`src/rtl/crc_pkg.sv`:
```
// Shared encodings for the CRC byte feeder: write-size codes, serializer states
// and the layout of one queued word.
package crc_pkg;

  localparam int WORD_W  = 32;
  localparam int ENTRY_W = WORD_W + 2;

  typedef enum logic [1:0] {
    SIZE_8    = 2'b00,
    SIZE_16   = 2'b01,
    SIZE_32   = 2'b10,
    SIZE_NONE = 2'b11
  } wr_size_e;

  typedef enum logic {
    SER_IDLE  = 1'b0,
    SER_SHIFT = 1'b1
  } ser_state_e;

  typedef struct packed {
    logic [1:0]        size;
    logic [WORD_W-1:0] data;
  } fifo_entry_t;

  // Index of the final byte of a word: 0, 1 or 3 for 1, 2 or 4 valid bytes.
  function automatic logic [1:0] last_index(input logic [1:0] size);
    case (size)
      SIZE_8:  return 2'd0;
      SIZE_16: return 2'd1;
      default: return 2'd3;
    endcase
  endfunction

endpackage

```
`src/rtl/crc_word_fifo.sv`:
```
// Word FIFO for the CRC byte feeder; pointers carry one extra wrap bit so
// full and empty are told apart without a separate counter.
module crc_word_fifo
  import crc_pkg::*;
#(
  parameter int DEPTH = 4
) (
  input  logic               clk,
  input  logic               rst_n,
  input  logic               clear_i,
  input  logic               push_i,
  input  logic [ENTRY_W-1:0] push_data_i,
  input  logic               pop_i,
  output logic [ENTRY_W-1:0] head_o,
  output logic               empty_o,
  output logic               full_o
);

  localparam int AW = $clog2(DEPTH);
  localparam logic [AW:0] PTR_ONE = 1;

  logic [AW:0]        wr_ptr_q, rd_ptr_q;
  logic [ENTRY_W-1:0] mem_q [DEPTH];

  always_ff @(posedge clk or negedge rst_n) begin
    if (!rst_n) begin
      wr_ptr_q <= '0;
      rd_ptr_q <= '0;
    end else if (clear_i) begin
      wr_ptr_q <= '0;
      rd_ptr_q <= '0;
    end else begin
      if (push_i) wr_ptr_q <= wr_ptr_q + PTR_ONE;
      if (pop_i)  rd_ptr_q <= rd_ptr_q + PTR_ONE;
    end
  end

  // NOTE: storage is deliberately not reset; the pointers alone define which entries are live.
  always_ff @(posedge clk) begin
    if (push_i) mem_q[wr_ptr_q[AW-1:0]] <= push_data_i;
  end

  assign head_o  = mem_q[rd_ptr_q[AW-1:0]];
  assign empty_o = (wr_ptr_q == rd_ptr_q);
  assign full_o  = (wr_ptr_q[AW] != rd_ptr_q[AW]) &&
                   (wr_ptr_q[AW-1:0] == rd_ptr_q[AW-1:0]);

endmodule

```
`src/rtl/crc_byte_feeder.sv`:
```
// Queues 8/16/32-bit writes and feeds them LSB-first, one byte per handshake,
// to a CRC engine, with an end-of-message strobe once all bytes have gone out.
module crc_byte_feeder
  import crc_pkg::*;
#(
  parameter int DEPTH = 4
) (
  input  logic        clk,
  input  logic        rst_n,
  input  logic        wr_en,
  input  logic [31:0] wr_data,
  input  logic [1:0]  wr_size,
  input  logic        flush,
  input  logic        clear,
  input  logic        out_ready,
  output logic        out_valid,
  output logic [7:0]  out_byte,
  output logic        done_pulse,
  output logic        full,
  output logic        busy,
  output logic        overflow
);

  ser_state_e  state_q, state_d;
  logic [31:0] word_q, word_d;
  logic [1:0]  last_q, last_d;
  logic [1:0]  idx_q, idx_d;
  logic        avail_q, pending_q, overflow_q, done_q;

  logic        wr_req, push, pop, fifo_empty, fifo_full, xfer, fire;
  fifo_entry_t wr_entry, head;

  assign wr_req   = wr_en && (wr_size != SIZE_NONE);
  assign push     = wr_req && !fifo_full && !clear;
  assign wr_entry = '{size: wr_size, data: wr_data};
  assign xfer     = (state_q == SER_SHIFT) && out_ready;
  assign fire     = pending_q && fifo_empty && (state_q == SER_IDLE) && !clear;

  crc_word_fifo #(.DEPTH(DEPTH)) u_fifo (
    .clk        (clk),
    .rst_n      (rst_n),
    .clear_i    (clear),
    .push_i     (push),
    .push_data_i(wr_entry),
    .pop_i      (pop),
    .head_o     (head),
    .empty_o    (fifo_empty),
    .full_o     (fifo_full)
  );

  always_ff @(posedge clk or negedge rst_n) begin
    if (!rst_n) begin
      state_q    <= SER_IDLE;
      word_q     <= '0;
      last_q     <= '0;
      idx_q      <= '0;
      avail_q    <= 1'b0;
      pending_q  <= 1'b0;
      overflow_q <= 1'b0;
      done_q     <= 1'b0;
    end else begin
      state_q    <= state_d;
      word_q     <= word_d;
      last_q     <= last_d;
      idx_q      <= idx_d;
      // An idle serializer sees a newly landed word one cycle after it was written.
      avail_q    <= !clear && !fifo_empty;
      pending_q  <= !clear && !fire && (pending_q || flush);
      overflow_q <= !clear && (overflow_q || (wr_req && fifo_full));
      done_q     <= fire;
    end
  end

  // NOTE: every combinational output gets a default first, so no path can infer a latch.
  always_comb begin
    state_d = state_q;
    word_d  = word_q;
    last_d  = last_q;
    idx_d   = idx_q;
    pop     = 1'b0;
    if (clear) begin
      state_d = SER_IDLE;
      idx_d   = '0;
    end else begin
      case (state_q)
        SER_IDLE: begin
          if (avail_q && !fifo_empty) begin
            pop     = 1'b1;
            state_d = SER_SHIFT;
            word_d  = head.data;
            last_d  = last_index(head.size);
            idx_d   = '0;
          end
        end
        SER_SHIFT: begin
          if (xfer && (idx_q == last_q)) begin
            if (!fifo_empty) begin
              pop     = 1'b1;
              word_d  = head.data;
              last_d  = last_index(head.size);
              idx_d   = '0;
            end else begin
              state_d = SER_IDLE;
            end
          end else if (xfer) begin
            idx_d = idx_q + 2'd1;
          end
        end
        default: state_d = SER_IDLE;
      endcase
    end
  end

  always_comb begin
    out_valid = 1'b0;
    out_byte  = '0;
    if (state_q == SER_SHIFT) begin
      out_valid = 1'b1;
      out_byte  = word_q[{idx_q, 3'b000} +: 8];
    end
  end

  assign done_pulse = done_q;
  assign full       = fifo_full;
  assign overflow   = overflow_q;
  assign busy       = !fifo_empty || (state_q == SER_SHIFT) || pending_q;

endmodule

```
`config.mk`:
```
export PLATFORM = asap7
export DESIGN_NAME = crc_byte_feeder
export DESIGN_NICKNAME = d
export VERILOG_FILES = /design/src/rtl/crc_pkg.sv /design/src/rtl/crc_word_fifo.sv /design/src/rtl/crc_byte_feeder.sv
export SDC_FILE = /design/constraint.sdc
export NUM_CORES = 1
export LEC_CHECK = 0
export ABC_AREA = 1
export BUFFER_PORTS_ARGS = -buffer_cell BUFx2_ASAP7_75t_R
export CAP_MARGIN = 20
export CORE_MARGIN = 1
export CORE_UTILIZATION = 50
export CORNER = TC
export CTS_CLUSTER_DIAMETER = 5
export DETAILED_ROUTE_END_ITERATION = 10
export PLACE_DENSITY = 0.79
export SETUP_SLACK_MARGIN = 15.0
export SLEW_MARGIN = 25
export SYNTH_ARGS = -nofsm -noshare
export SYNTH_HDL_FRONTEND = slang
export SYNTH_SLANG_ARGS = --single-unit
```
`constraint.sdc`:
```
# times in ps, capacitances in fF
create_clock -name clk -period 410 [get_ports clk]
set_clock_uncertainty 5 [all_clocks]
set_input_delay 61.5 -clock clk [delete_from_list [all_inputs] [get_ports clk]]
set_output_delay 61.5 -clock clk [all_outputs]
set_load 3 [all_outputs]
```
# --- Yosys cells after proc, flatten, opt, wreduce, memory -nomap -nowiden ---
# Memory sizes are Yosys's and may differ from the RTL's.
# Index checks and enable logic that the tools add are counted.
word_totals:
  latch_bits: 0
  reg_bits: 47
  ram_bits: 136
  rom_bits: 0
  memories: 1
  input_bits: 40
  output_inout_bits: 13
classes:
  n_eq_ne: 12
  n_reduce_logical: 28
  bitwise: 2
  mux: 31
  shifts: 1
  addsub: 3
  div_mod_pow: 0
  multipliers: 0
  n_lt_le_gt_ge: 0
memory_table:
  columns: ["memory", "words", "width", "read_ports", "rd_clocked_by_memory_dff", "wr", "line_no", "text"]
  rows:
  - ["u_fifo.mem_q", 4, 34, 1, 0, 1, "crc_word_fifo.sv:23", "logic [ENTRY_W-1:0] mem_q [DEPTH];"]
op_table:
  columns: ["op", "count"]
  rows:
  - ["32-bit two-way mux", 3]
  - ["32-bit one-hot mux with 2 select lines", 1]
  - ["32-bit by 6-bit indexed part select with 8-bit output", 1]
  - ["2-bit two-way mux", 8]
  - ["1-bit logical AND", 15]
  - ["3-bit two-way mux", 4]
  - ["2-bit one-hot mux with 2 select lines", 3]
  - ["1-bit two-way mux", 9]
  - ["8-bit two-way mux", 1]
  - ["3-bit by 1-bit adder with 3-bit output, second input constant", 2]
  - ["2-bit == test", 2]
  - ["1-bit zero test", 4]
  - ["1-bit logical OR", 4]
  - ["2-bit by 1-bit inequality test with 1-bit output, second input constant", 2]
  - ["2-bit inequality test, second input constant", 2]
  - ["4-bit by 2-bit inequality test with 1-bit output, second input constant", 1]
  - ["4-bit inequality test, second input constant", 1]
  - ["1-bit one-hot mux with 2 select lines", 2]
  - ["4-bit AND reduction", 1]
  - ["2-bit nonzero test", 2]
  - ["3-bit == test", 1]
  - ["3-bit by 2-bit inequality test with 1-bit output, second input constant", 1]
  - ["3-bit AND reduction", 1]
  - ["2-bit by 1-bit adder with 2-bit output, second input constant", 1]
  - ["other kinds (4)", 5]

# --- Longest topological paths before layout ---
# Gate-level depths: netlist (run 1).
logic_depth:
  ltp_word: 8
  ltp_mapped: 10
  ltp_nobuf: 8

# --- Cells and area by module ---
# From an unflattened synthesis (run 1), not the netlist that was laid out.
hier_totals:
  cells_unflattened: 993
  hier_area_um2: 134.603
modules_own_cells:
  columns: ["module", "n_inst", "area_each_um2", "cells_per_inst"]
  rows:
  - ["crc_word_fifo", 1, 102.527, 782]
  - ["crc_byte_feeder", 1, 32.076, 211]

# --- Worst setup path before layout (run 1) ---
# No wires, ideal clock.
synth_path:
  path_kind: "register to register"
  start: "reg u_fifo.wr_ptr_q[2]"
  end: "reg last_q[0]"
  n_path_buf: 1
  setup_time_ps: 21.8
  stages_incl_launch_ff: 8
  period_less_slack_ps: 297.7
  slack_ps: 112.3
  arrival_time_ps: 270.9
  cell_sequence: "DFFASRHQNx1 XNOR2x2 NAND3x2 NAND2x2 AOI21x1 BUFx6f NAND2x1 NAND2x1"
synth_between:
  elab_chain_len: 5
synth_lines:
  columns: ["element", "line_no", "text"]
  rows:
  - ["start: declaration", "crc_word_fifo.sv:22", "logic [AW:0] wr_ptr_q, rd_ptr_q;"]
  - ["start signal: assignment", "crc_word_fifo.sv:33", "if (push_i) wr_ptr_q <= wr_ptr_q + PTR_ONE;"]
  - ["3-bit == test (*)", "crc_word_fifo.sv:44", "assign empty_o = (wr_ptr_q == rd_ptr_q);"]
  - ["1-bit zero test", "crc_byte_feeder.sv:87", "if (avail_q && !fifo_empty) begin"]
  - ["1-bit logical AND", "crc_byte_feeder.sv:87", null]
  - ["2-bit by 1-bit inequality test with 1-bit output (no line)", null, null]
  - ["4-bit AND reduction (no line) (*)", null, null]
  - ["end signal: assignment", "crc_byte_feeder.sv:64", "last_q <= last_d;"]
  - ["end: declaration", "crc_byte_feeder.sv:26", "logic [1:0] last_q, last_d;"]
# Mark *: on every way between the ends. The rest lies on a longest branch, timed or not.
# A chain may end at the register's enable or synchronous reset.

# --- Final worst setup path (run 1) ---
layout_path:
  start: "reg u_fifo.wr_ptr_q[0]"
  end: "out busy"
layout_between:
  elab_chain_len: 4
layout_lines:
  columns: ["element", "line_no", "text"]
  rows:
  - ["3-bit == test", "crc_word_fifo.sv:44", null]
  - ["1-bit zero test", "crc_byte_feeder.sv:126", "assign busy = !fifo_empty || (state_q == SER_SHIFT) || pending_q;"]
  - ["1-bit logical OR (2 in a row)", "crc_byte_feeder.sv:126", null]
  - ["end: declaration", "crc_byte_feeder.sv:20", "output logic busy,"]
# Every way passes these cells.

==> summary.txt, run 1 <==
Outcome
  – Status: finished, final reports clean

STA
  – Fmax: approximately 2600 MHz
  – Max-slew headroom: 49.5%
  – Final setup violation count: 0
  – Worst slew pin tran: ~160 ps
  – Pins Over Slew Limit: 0
  – Final hold vios: 0
  – Unrepaired setup endpoints after global routing: false
  – TNS Setup: 0 ps
  – Period utilisation layout: roughly 90%
  – Worst hold slack: between 6 and 7 ps
  – Min cycle time layout: 379 ps

Yosys
  – Synth area leader: DFFHQNx1
  – Yosys reg bits: about 180
  – Sequential fraction of the synthesis area: a little under two fifths
  – Post-Syn Area: approximately 150 um2
  – YS warnings: 1
  – Async SR Flop Fraction: between 20% and 30%
  – Library cells used by synthesis: 30
  – Mapped Cells: between 1000 and 1500
  – Post-synth top flop: DFFHQNx1
  – Avg Synthesized Cell Area: 0.125 um2
  – Synth top area cells: DFFHQNx1 26%, AO21x1 16%, NAND2x1 12%
  – Synth top area share: a little over a quarter

Power
  – Pwr Total: roughly 2.9 mW
  – VDD IR max: 5.63 mV
  – P_leak: between 100 and 150 nW
  – Total power per unit cell area: 17600 nW/um2

GRT
  – Largest net degree at the start of global routing: roughly 100
  – Most Crowded Layer GR: M2
  – Total grt overflow: 0
  – GR M3 Demand/Resource: around a fifth
  – Gr usage total: approximately 9.0%
  – Vias in the first global route: 9341
  – First-pass GRT wire length: roughly 4500 um
  – Grt M4 use: 1.93%
  – GR M2 Demand/Resource: 20.8%

Final layout
  – Area growth syn-to-layout: 9.22%
  – FILL cells: around 1500
  – Most common cell after layout, fill and taps aside: AO21x1
  – Multi-input combinational cell area: just under 80 um2
  – Ant. Diodes: 0
  – Share of cells above drive strength 1: between 10% and 20%
  – Total Nets Final: around 1300
  – Most frequent cells in the layout: 272 x AO21x1, 212 x NAND2x1, 136 x DFFHQNx1
  – Register area: approximately 57 um2

Placement
  – Dpl hpwl: about 1800 um
  – Final Wtd Congestion: ~0.57
  – Port Buffers: 52

Clocking
  – Root Buffer Master: BUFx4
  – CTS tree: built
  – Worst-Skew Late Latency: just under 90 ps
  – Clock sinks: 183
  – Num CTS Buffers: 17
  – H-tree depth: 4
  – Clock Path Buffers: 2
  – CTS clock-pin slew for the worst setup and hold paths: 19 ps

Worst setup path
  – Worst endpoint required time: about 340 ps
  – Slowest cell on crit path: DFFASRHQNx1
  – CP max stage delay: 94 ps
  – Crit path launch type: flop
  – CP arrival: ~310 ps
  – Kind of critical path: flop to output port
  – Critical-path maximum fanout: 9
  – CP endpoint kind: output port
  – R2R depth: 7
  – Worst path cell trace: XNOR2x2 > NAND3x2 > OR3x1 > BUFx2

Flow run
  – # Max-Cap Violations: 0

Detailed routing
  – 1st-iter DRT viols: 230
  – DR WL/cell: slightly below 2 um
  – Post-Route WL: between 2000 and 3000 um
  – Antenna-violating nets left: 0
  – Pre-antenna DRT Iters: 4
  – DR vias: about 10000
  – DRC Markers: 0
  – Vias per inst: approximately 7.0

Min path
  – Hold depth: 3
  – Hold Crit Class: input pin to flop

Die
  – # IOs: 53
  – Core Region: 300 um2
  – Starting Density: about half
  – Die span in y: 19.4 um
  – Die Width: 19.4 um
  – Placement Rows: 64
  – Die ar.: approximately 380 um2
[flip-flops by register name (all words and copies together) (netlist names)]
name             count
last_q               2
avail_q              1
u_fifo.rd_ptr_q      3
pending_q            1
done_pulse           1
word_q              32
state_q              1
overflow             1
u_fifo.wr_ptr_q      3
u_fifo.mem_q       136
idx_q                2
[logic make-up (layout without fill, tap and decap cells)]
group	after synthesis	after routing	share of synthesized area (%)
and+or+nand+nor	423	423	28.3
other	1	47	0.0289
DFF	183	183	38.0
buffers and inverters	221	273	9.50
xor gates and xnor gates	10	10	1.08
AOI/OAI and AO/OA	368	368	23.1
[what timing repair did]
item,4_1_cts,5_1_grt
setup buffers,1,0
gates resized for setup,2,2
setup endpoints to repair,8,8
hold endpoints to repair,58,27
hold buffers,32,5
gates cloned,0,0
[layer usage]
layer	wire, um	vias to the layer above
M1	-	4047
M2	1020	5348
M3	1400	566
M4	277	60
M5	61	0
M6	0	0
M7	0	-
[area by class of cell]
cell class | instances | area share (%)
Timing Repair Buffer | 120 | 6.19
Multi-Input combinational cell | 801 | 48.1
Sequential cell | 183 | 34.8
Clock inverter | 13 | 1.65
Tie cell | 47 | 1.24
Clock buffer | 19 | 2.57
Inverter | 121 | 3.26
Tap cell | 128 | 2.26
[worst paths after layout]
| check | to | from | slack (ps) |
|---|---|---|---|
| worst min-delay path | pending_q | flush | 7 |
| min in group asynchronous | overflow | rst_n | 7 |
| worst max-delay path | busy | u_fifo.wr_ptr_q[0] | 31 |
| max in group asynchronous | word_q[20] | rst_n | 301 |
| worst max register to register | u_fifo.mem_q[3][20] | u_fifo.wr_ptr_q[0] | 50 |
| worst min register to register | overflow | overflow | 53 |
[through the flow]
| stage | setup WS, ps | instances | instance area [um2] | util [%] |
|---|---|---|---|---|
| after floorplan | 112 | 1252 | 153 | - |
| after global placement | 68.7 | 1360 | 155 | 51.7 |
| after detailed placement | 63.1 | 1360 | 155 | 51.7 |
| after CTS | 22.1 | 1425 | 164 | 54.9 |
| after global routing | 18.5 | 1432 | 165 | 55.2 |
| final | 31.0 | 1432 | 165 | 55.2 |
[cells in the mapped netlist, types with 9 or more instances]
| cell type | instances |
|---|---|
| INVx1 | 120 |
| DFFASRHQNx1 | 47 |
| AO21x1 | 273 |
| BUFx4f | 9 |
| AOI21x1 | 46 |
| NAND2x1 | 212 |
| DFFHQNx1 | 136 |
| BUFx3 | 9 |
| OR3x1 | 71 |
| BUFx2 | 68 |
| NAND3x1 | 71 |
| OAI21x1 | 44 |
| NOR2x1 | 52 |
| BUFx6f | 12 |
[critical path, delay by kind of cell (launching register included)]
| family | cells | cell delay [ps] |
|---|---|---|
| XOR/XNOR | 1 | 58 |
| buffers and inverters | 1 | 23 |
| flip-flops | 1 | 94 |
| AND/OR/NAND/NOR | 2 | 49 |
[power breakdown]
group,switching [mW],internal (mW)
Sequential,0.166,0.959
Combinational,0.733,0.586
Clock,0.229,0.241
No activity file was read; power rests on OpenSTA's default activity.
==> run 2, diff against run 1 <==
==> constraint.sdc (replaced) <==
# times in ps, capacitances in fF
create_clock -name clk -period 360 [get_ports clk]
set_clock_uncertainty 5 [all_clocks]
set_input_delay 54 -clock clk [delete_from_list [all_inputs] [get_ports clk]]
set_output_delay 54 -clock clk [all_outputs]
set_load 3 [all_outputs]
==> summary.txt, run 2 (synthesized netlist as in run 1, its figures left out) <==
Detailed routing
  – DR vias: 10290 (+2.7%)
  – Post-Route WL: 2840 um (+3.0%)
  – Antenna-violating nets left: 0 (unchanged)
  – DRC Markers: 0 (unchanged)
  – DR WL/cell: 1.96 um (+1.7%)
  – Vias per inst: 7.09 (+1.3%)
  – 1st-iter DRT viols: 202 (-12%)
  – Pre-antenna DRT Iters: 4 (unchanged)

Power
  – Pwr Total: 3.38 mW (+16%)
  – VDD IR max: 6.09 mV (+8.2%)
  – Total power per unit cell area: 20300 nW/um2 (+15%)
  – P_leak: 126 nW (+4.5%)

STA
  – Max-slew headroom: 54.5% (+5.0 points)
  – Fmax: 2840 MHz
  – Unrepaired setup endpoints after global routing: true
  – Final hold vios: 0 (unchanged)
  – Period utilisation layout: 97.9%
  – Min cycle time layout: roughly 350 ps
  – Worst slew pin tran: 146 ps (-16.0 ps)
  – Final setup violation count: 0 (unchanged)
  – Pins Over Slew Limit: 0 (unchanged)

Worst setup path
  – Worst path top cell family by delay: flip-flops
  – Slowest cell on crit path: DFFASRHQNx1
  – Critical-path maximum fanout: 8 (-1)
  – Most frequent CP cell: AO21x1
  – CP endpoint kind: output port
  – Worst endpoint required time: 301 ps (-43 ps)
  – Kind of critical path: flop to output port
  – Worst path cell trace: BUFx6f > INVx6 > AO21x1 > AO21x1 > AOI21x1 > BUFx3
  – CP arrival: 293 ps (-19 ps)
  – CP max stage delay: 71 ps (-23 ps)
  – Buf+Inv Stages, Crit Path: 3 (+2)
  – Crit path launch type: flop

Outcome
  – Status: finished, final reports clean

Die
  – # IOs: 53 (unchanged)
  – Die span in y: 19.4 um (unchanged)
  – Placement Rows: 64 (unchanged)
  – Die ar.: 376 um2 (unchanged)
  – Die Width: 19.4 um (unchanged)
  – Core Region: 300 um2 (unchanged)
  – Starting Density: 50.5% (unchanged)

Clocking
  – Num CTS Buffers: 17 (unchanged)
  – H-tree depth: 4 (unchanged)
  – Root Buffer Master: BUFx4
  – Clock sinks: 183 (unchanged)
  – CTS clock-pin slew for the worst setup and hold paths: 20 ps (about the same)
  – Clock Path Buffers: 2 (unchanged)
  – CTS tree: built
  – Worst-Skew Late Latency: 88 ps (about the same)

Placement
  – Dpl hpwl: 1820 um (+0.22%)
  – Port Buffers: 52 (unchanged)
  – Area post-placement: 155 um2 (+0.36%)
  – Final Wtd Congestion: 0.568 (-0.49%)

Min path
  – Hold Crit Class: input pin to flop

Final layout
  – Share of cells above drive strength 1: 15.0% (+1.2 points)
  – Total Nets Final: 1350 (+1.4%)
  – Max FFs per register: 136 (unchanged)
  – Most common cell after layout, fill and taps aside: AO21x1
  – Ant. Diodes: 0 (unchanged)
  – Most frequent cells in the layout: 272 x AO21x1, 212 x NAND2x1, 136 x DFFHQNx1
  – FILL cells: 1507 (+1.7%)
  – Finished Cell Area: 167 um2 (+1.0%)
  – Area growth syn-to-layout: 10.3%

Flow run
  – # Max-Cap Violations: 0 (unchanged)

GRT
  – First-pass GRT wire length: 4660 um (+3.8%)
  – Vias in the first global route: 9718 (+4.0%)
  – Gr usage total: 9.35% (+0.37 points)
  – Largest net degree at the start of global routing: 70 (-32%)
  – Total grt overflow: 0 (unchanged)
-- run 2: cell count changes in the layout (fill, tap and decap cells not counted), moves of 2 or more --
cell	previous run	this run
BUFx10	17	19
INVx5	1	5
CKINVDCx5p33	4	1
BUFx2	89	83
BUFx6f	9	14
BUFx3	18	36
-- run 2: final cells by class --
| type | count | area, um2 | area share, % |
|---|---|---|---|
| clock inverter | 11 | 1.60 | 0.961 |
| tie | 47 | 2.06 | 1.23 |
| sequential | 183 | 57.5 | 34.4 |
| tap | 128 | 3.73 | 2.24 |
| timing repair inverter | 1 | 0.0583 | 0.0349 |
| multi-input combinational | 801 | 79.4 | 47.6 |
| clock buffer | 21 | 4.80 | 2.87 |
| inverter | 121 | 5.44 | 3.26 |
| timing repair buffer | 138 | 12.3 | 7.40 |
-- run 2: path summary, 6_finish.rpt --
kind                                          from                  end  slack (ps)  cells after the start
min in group asynchronous                    rst_n   u_fifo.rd_ptr_q[1]           8                      4
worst min register to register            overflow             overflow          54                      1
worst min-delay path                    wr_data[0]   u_fifo.mem_q[3][0]           8                      4
worst max register to register  u_fifo.rd_ptr_q[1]  u_fifo.mem_q[1][25]          25                      8
max in group asynchronous                    rst_n           word_q[15]         307                      4
worst max-delay path                      idx_q[1]          out_byte[3]           8                      6
-- run 2: routing by layer --
layer,share of wire [%],up-vias,track usage (%),wire length [um]
M1,-,4083,-,-
M2,37,5590,21.7,1050
M3,50,555,19.2,1430
M4,10,60,1.83,284
M5,2.5,2,2.76,72
M6,0.035,0,0,1
M7,0,-,0,0
-- run 2: timing repair --
action | in CTS | in global routing
cloned | 2 | 0
resized for setup | 21 | 0
hold buffers | 36 | 3
pin swaps | 8 | 3
setup buffers | 12 | 1
endpoints found under the setup margin | 10 | 10
hold endpoints to repair | 105 | 20
-- run 2: metrics by stage --
| step | setup slack (ps) | hold slack (ps) | instances | TNS (ps) | utilization, % |
|---|---|---|---|---|---|
| final | 7.59 | 7.69 | 1451 | 0 | 55.7 |
| after global routing | -1.43 | 3.98 | 1451 | -5.33 | 55.7 |
| after CTS | 8.82 | 3.01 | 1445 | 0 | 55.5 |
| after detailed placement | 43.9 | 54.5 | 1363 | 0 | 51.9 |
| after global placement | 47.6 | 53.4 | 1363 | 0 | 51.9 |
| after floorplan | 62.3 | 27.8 | 1252 | 0 | - |
-- run 2: worst reg2reg max path, delay by kind of cell, from the launching register on --
family | cells | stage delay, ps
xor gates and xnor gates | 1 | 28
and+or+nand+nor | 3 | 53
buffers and inverters | 2 | 58
AOI/OAI and AO/OA | 2 | 112
DFF | 1 | 63
-- run 2: where the power goes --
| part | leakage (nW) | switching [mW] | internal (mW) |
|---|---|---|---|
| combinational | 78.2 | 0.849 | 0.703 |
| clock | 8.81 | 0.253 | 0.302 |
| sequential | 38.7 | 0.183 | 1.09 |
| total | 126 | 1.28 | 2.10 |
==> run 3, diff against run 2 <==
--- a/config.mk
+++ b/config.mk
@@ -6,7 +6,7 @@
 export NUM_CORES = 1
 export LEC_CHECK = 0
 export ABC_AREA = 1
-export BUFFER_PORTS_ARGS = -buffer_cell BUFx2_ASAP7_75t_R
+export BUFFER_PORTS_ARGS = -buffer_cell BUFx3_ASAP7_75t_R
 export CAP_MARGIN = 20
 export CORE_MARGIN = 1
 export CORE_UTILIZATION = 50
@@ -15,7 +15,10 @@
 export DETAILED_ROUTE_END_ITERATION = 10
 export PLACE_DENSITY = 0.79
 export SETUP_SLACK_MARGIN = 15.0
+export SKIP_LAST_GASP = 1
 export SLEW_MARGIN = 25
 export SYNTH_ARGS = -nofsm -noshare
 export SYNTH_HDL_FRONTEND = slang
+export SYNTH_HIERARCHICAL = 1
+export SYNTH_MINIMUM_KEEP_SIZE = 0
 export SYNTH_SLANG_ARGS = --single-unit
==> summary.txt, run 3 <==
Outcome
  – Status: finished, final reports clean

Die
  – Die ar.: 339 um2 (-9.9%)
  – Die span in y: 18.4 um (-5.1%)
  – Die Width: 18.4 um (-5.1%)
  – # IOs: 53 (unchanged)
  – Starting Density: 50.8% (+0.28 points)
  – Placement Rows: 60 (-6.3%)
  – Core Region: 265 um2 (-12%)

Power
  – Sw Ratio: 29.8% (-8.2 points)
  – P_leak: 135 nW (+7.8%)
  – Pwr Total: 1.81 mW (-47%)
  – P_sw: 0.537 mW (-58%)
  – VDD IR max: 5.42 mV (-11%)
  – Seq pwr share: 49.9% (+12 points)
  – Comb power frac: 21.9% (-24 points)
  – P_int: 1.27 mW (-40%)
  – Clock Power Share: 28.3% (+12 points)
  – Total power per unit cell area: 11700 nW/um2 (-42%)

Clocking
  – H-tree depth: 4 (unchanged)
  – Root Buffer Master: BUFx4
  – Worst-Skew Late Latency: 86 ps (-2 ps)
  – Clock sinks: 183 (unchanged)
  – Num CTS Buffers: 17 (unchanged)
  – CTS tree: built
  – CTS clock-pin slew for the worst setup and hold paths: 18 ps (-2 ps)
  – Clock Path Buffers: 2 (unchanged)

Worst setup path
  – Worst path top cell family by delay: buffers and inverters
  – R2R depth: 7 (-1)
  – Buf+Inv Stages, Crit Path: 2 (-1)
  – Critical path origin: u_fifo/rd_ptr_q[0]
  – CP arrival: 412 ps (+118 ps)
  – Kind of critical path: flop to flop
  – RR Endpoint: last_q[1]
  – CP endpoint kind: flop
  – RR Startpoint: u_fifo/rd_ptr_q[0]
  – Most frequent CP cell: NOR2x1
  – CP max stage delay: 68 ps (-4 ps)
  – Worst endpoint required time: 419 ps (+118 ps)
  – Worst path cell trace: BUFx10 > NOR2x1 > BUFx6f > AOI22x1 > NAND2x1 > NOR2x1 > AOI21x1
  – Critical-path maximum fanout: 72 (+64)
  – R2r setup slk: 7 ps (-18 ps)
  – Slowest cell on crit path: DFFASRHQNx1
  – Crit path launch type: flop

Final layout
  – Max FFs per register: 136 (unchanged)
  – Most common cell after layout, fill and taps aside: OAI21x1
  – Ant. Diodes: 0 (unchanged)
  – Total Nets Final: 1184 (-12%)
  – Finished Layout Cells: 1276 (-12%)
  – FILL cells: 1324 (-12%)
  – Most frequent cells in the layout: 245 x OAI21x1, 151 x INVx1, 136 x DFFHQNx1
  – Share of cells above drive strength 1: 18.6% (+3.6 points)
  – Area growth syn-to-layout: 14.4%
  – Final core utilization: 58.1% (+2.3 points)

GRT
  – Vias in the first global route: 8156 (-16%)
  – First-pass GRT wire length: 3970 um (-15%)
  – Total grt overflow: 0 (unchanged)
  – Largest net degree at the start of global routing: 73 (+4.3%)
  – Gr usage total: 9.06% (-0.29 points)

Yosys
  – Yosys reg bits: 183 (unchanged)
  – Synth top area share: 29.5% (+3.2 points)
  – Sequential fraction of the synthesis area: 42.7% (+4.7 points)
  – Post-Syn Area: 135 um2 (-11%)
  – Synth top area cells: DFFHQNx1 29%, OAI21x1 21%, DFFASRHQNx1 13%
  – Count leader, synth: OAI21x1
  – Synth area leader: DFFHQNx1
  – Top post-synthesis cells by count: 245 x OAI21x1, 155 x INVx1, 136 x DFFHQNx1, 111 x NAND2x1, 79 x AOI21x1
  – YS warnings: 33 (+32)
  – Mapped Cells: 993 (-18%)
  – Post-synth top flop: DFFHQNx1
  – Avg Synthesized Cell Area: 0.136 um2 (+8.1%)
  – Async SR Flop Fraction: 25.7% (unchanged)
  – Library cells used by synthesis: 31 (+3.3%)

Flow run
  – # Max-Cap Violations: 0 (unchanged)

Detailed routing
  – 1st-iter DRT viols: 109 (-46%)
  – DRC Markers: 0 (unchanged)
  – DR WL/cell: 1.95 um (-0.52%)
  – Post-Route WL: 2490 um (-13%)
  – M4 wire length: 249 um (-12%)
  – DR vias: 8781 (-15%)
  – Antenna-violating nets left: 0 (unchanged)
  – Wl on M2: 900 um (-14%)
  – Pre-antenna DRT Iters: 4 (unchanged)
  – DR WL M3: 1280 um (-11%)
  – Vias per inst: 6.88 (-3.0%)

STA
  – Max-slew headroom: 41.4% (-13 points)
  – Period utilisation layout: 98.1% (+0.22 points)
  – Fmax: 2830 MHz (-0.22%)
  – Final hold vios: 0 (unchanged)
  – Min cycle time layout: 353 ps (+0.779 ps)
  – Unrepaired setup endpoints after global routing: true
  – Worst hold slack: 2.93 ps (-4.76 ps)
  – Worst slew pin tran: 187 ps (+41.8 ps)
  – Pins Over Slew Limit: 0 (unchanged)
  – Final setup violation count: 0 (unchanged)

Min path
  – Hold Startpoint: wr_data[7]
  – Worst hold endpoint: u_fifo/mem_q[0][7]
  – Hold Crit Class: input pin to flop
  – Hold depth: 4 (unchanged)

Placement
  – Port Buffers: 52 (unchanged)
  – Final Wtd Congestion: 0.574 (+1.1%)
  – Dpl hpwl: 1710 um (-5.7%)
  – Placed Cells: 1176 (-14%)
## run 3: cell count changes in the layout (fill, tap and decap cells not counted), sizes merged, moves of 21 or more
cell   previous run  this run
NAND3            72         3
INV             131       165
AOI22             2        34
AO21            273        34
OR3              71         4
BUF             159       180
AOI21            46        79
NAND2           214       113
OAI21            44       245
## run 3: logic make-up (layout without fill, tap and decap cells)
logic type             Yosys count  count (layout)  synth area share [%]
XOR/XNOR                         6               6                 0.715
flip-flops                     183             183                  42.7
buffers and inverters          227             345                  10.1
AND/OR/NAND/NOR                180             180                  12.2
other                            2              47                0.0650
AO/OA/AOI/OAI                  395             395                  34.2
## run 3: layout make-up
type / count / area (um2) / share of cell area [%]
Inverter: 160 / 7.36 / 4.78
Multi-Input combinational cell: 581 / 63.8 / 41.5
Sequential cell: 183 / 57.5 / 37.3
Tie cell: 47 / 2.06 / 1.34
Timing Repair Buffer: 153 / 14.2 / 9.23
Clock inverter: 4 / 0.365 / 0.237
Clock buffer: 27 / 5.09 / 3.31
Timing Repair inverter: 1 / 0.0437 / 0.0284
Tap cell: 120 / 3.50 / 2.27
## run 3: how the worst max path moves through the flow
stage / slack, ps / depth (start not counted) / to
global placement: 29 / 9 / word_q[9]
global route: 7 / 6 / out_byte[6]
CTS: 16 / 5 / out_byte[7]
finish: 7 / 7 / last_q[1]
detailed placement: 21 / 9 / word_q[1]
floorplan: -17 / 14 / u_fifo/rd_ptr_q[2]
## run 3: per-stage QoR
step	setup TNS (ps)	area, um2	setup slack [ps]
final	0	154	6.81
after global routing	0	154	6.89
after CTS	0	152	15.8
after detailed placement	0	143	20.8
after global placement	0	143	29.0
after floorplan	-129	137	-17.5
## run 3: what timing repair did
| item | 4_1_cts | 5_1_grt |
|---|---|---|
| setup buffers | 7 | 6 |
| gates resized for setup | 11 | 16 |
| endpoints found under the setup margin | 9 | 18 |
| gates cloned | 0 | 3 |
| hold endpoints to repair | 188 | 23 |
| hold buffers | 38 | 15 |
| pin swaps | 2 | 4 |
## run 3: tightest hold or removal path: cells and delay by family
kind	cells	cell delay, ps
buffers and inverters	2	33
AND/OR/NAND/NOR	1	12
AO/OA/AOI/OAI	1	8
## run 3: per-layer routing
metal / GRT usage [%] / part of all wire, %
M5: 1.94 / 2.3
M4: 2.86 / 10
M6: 0 / 0
M7: 0 / 0
M3: 19.0 / 52
M2: 20.3 / 36
## run 3: power by group through the flow
| stage | combinational (mW) | sequential [mW] | clock, mW |
|---|---|---|---|
| after floorplan | 0.334 | 0.904 | 0 |
| after global placement | 0.376 | 0.917 | 0 |
| after detailed placement | 0.384 | 0.919 | 0 |
| after CTS | 0.393 | 0.900 | 0.516 |
| after global routing | 0.419 | 0.907 | 0.531 |
| final | 0.395 | 0.900 | 0.511 |
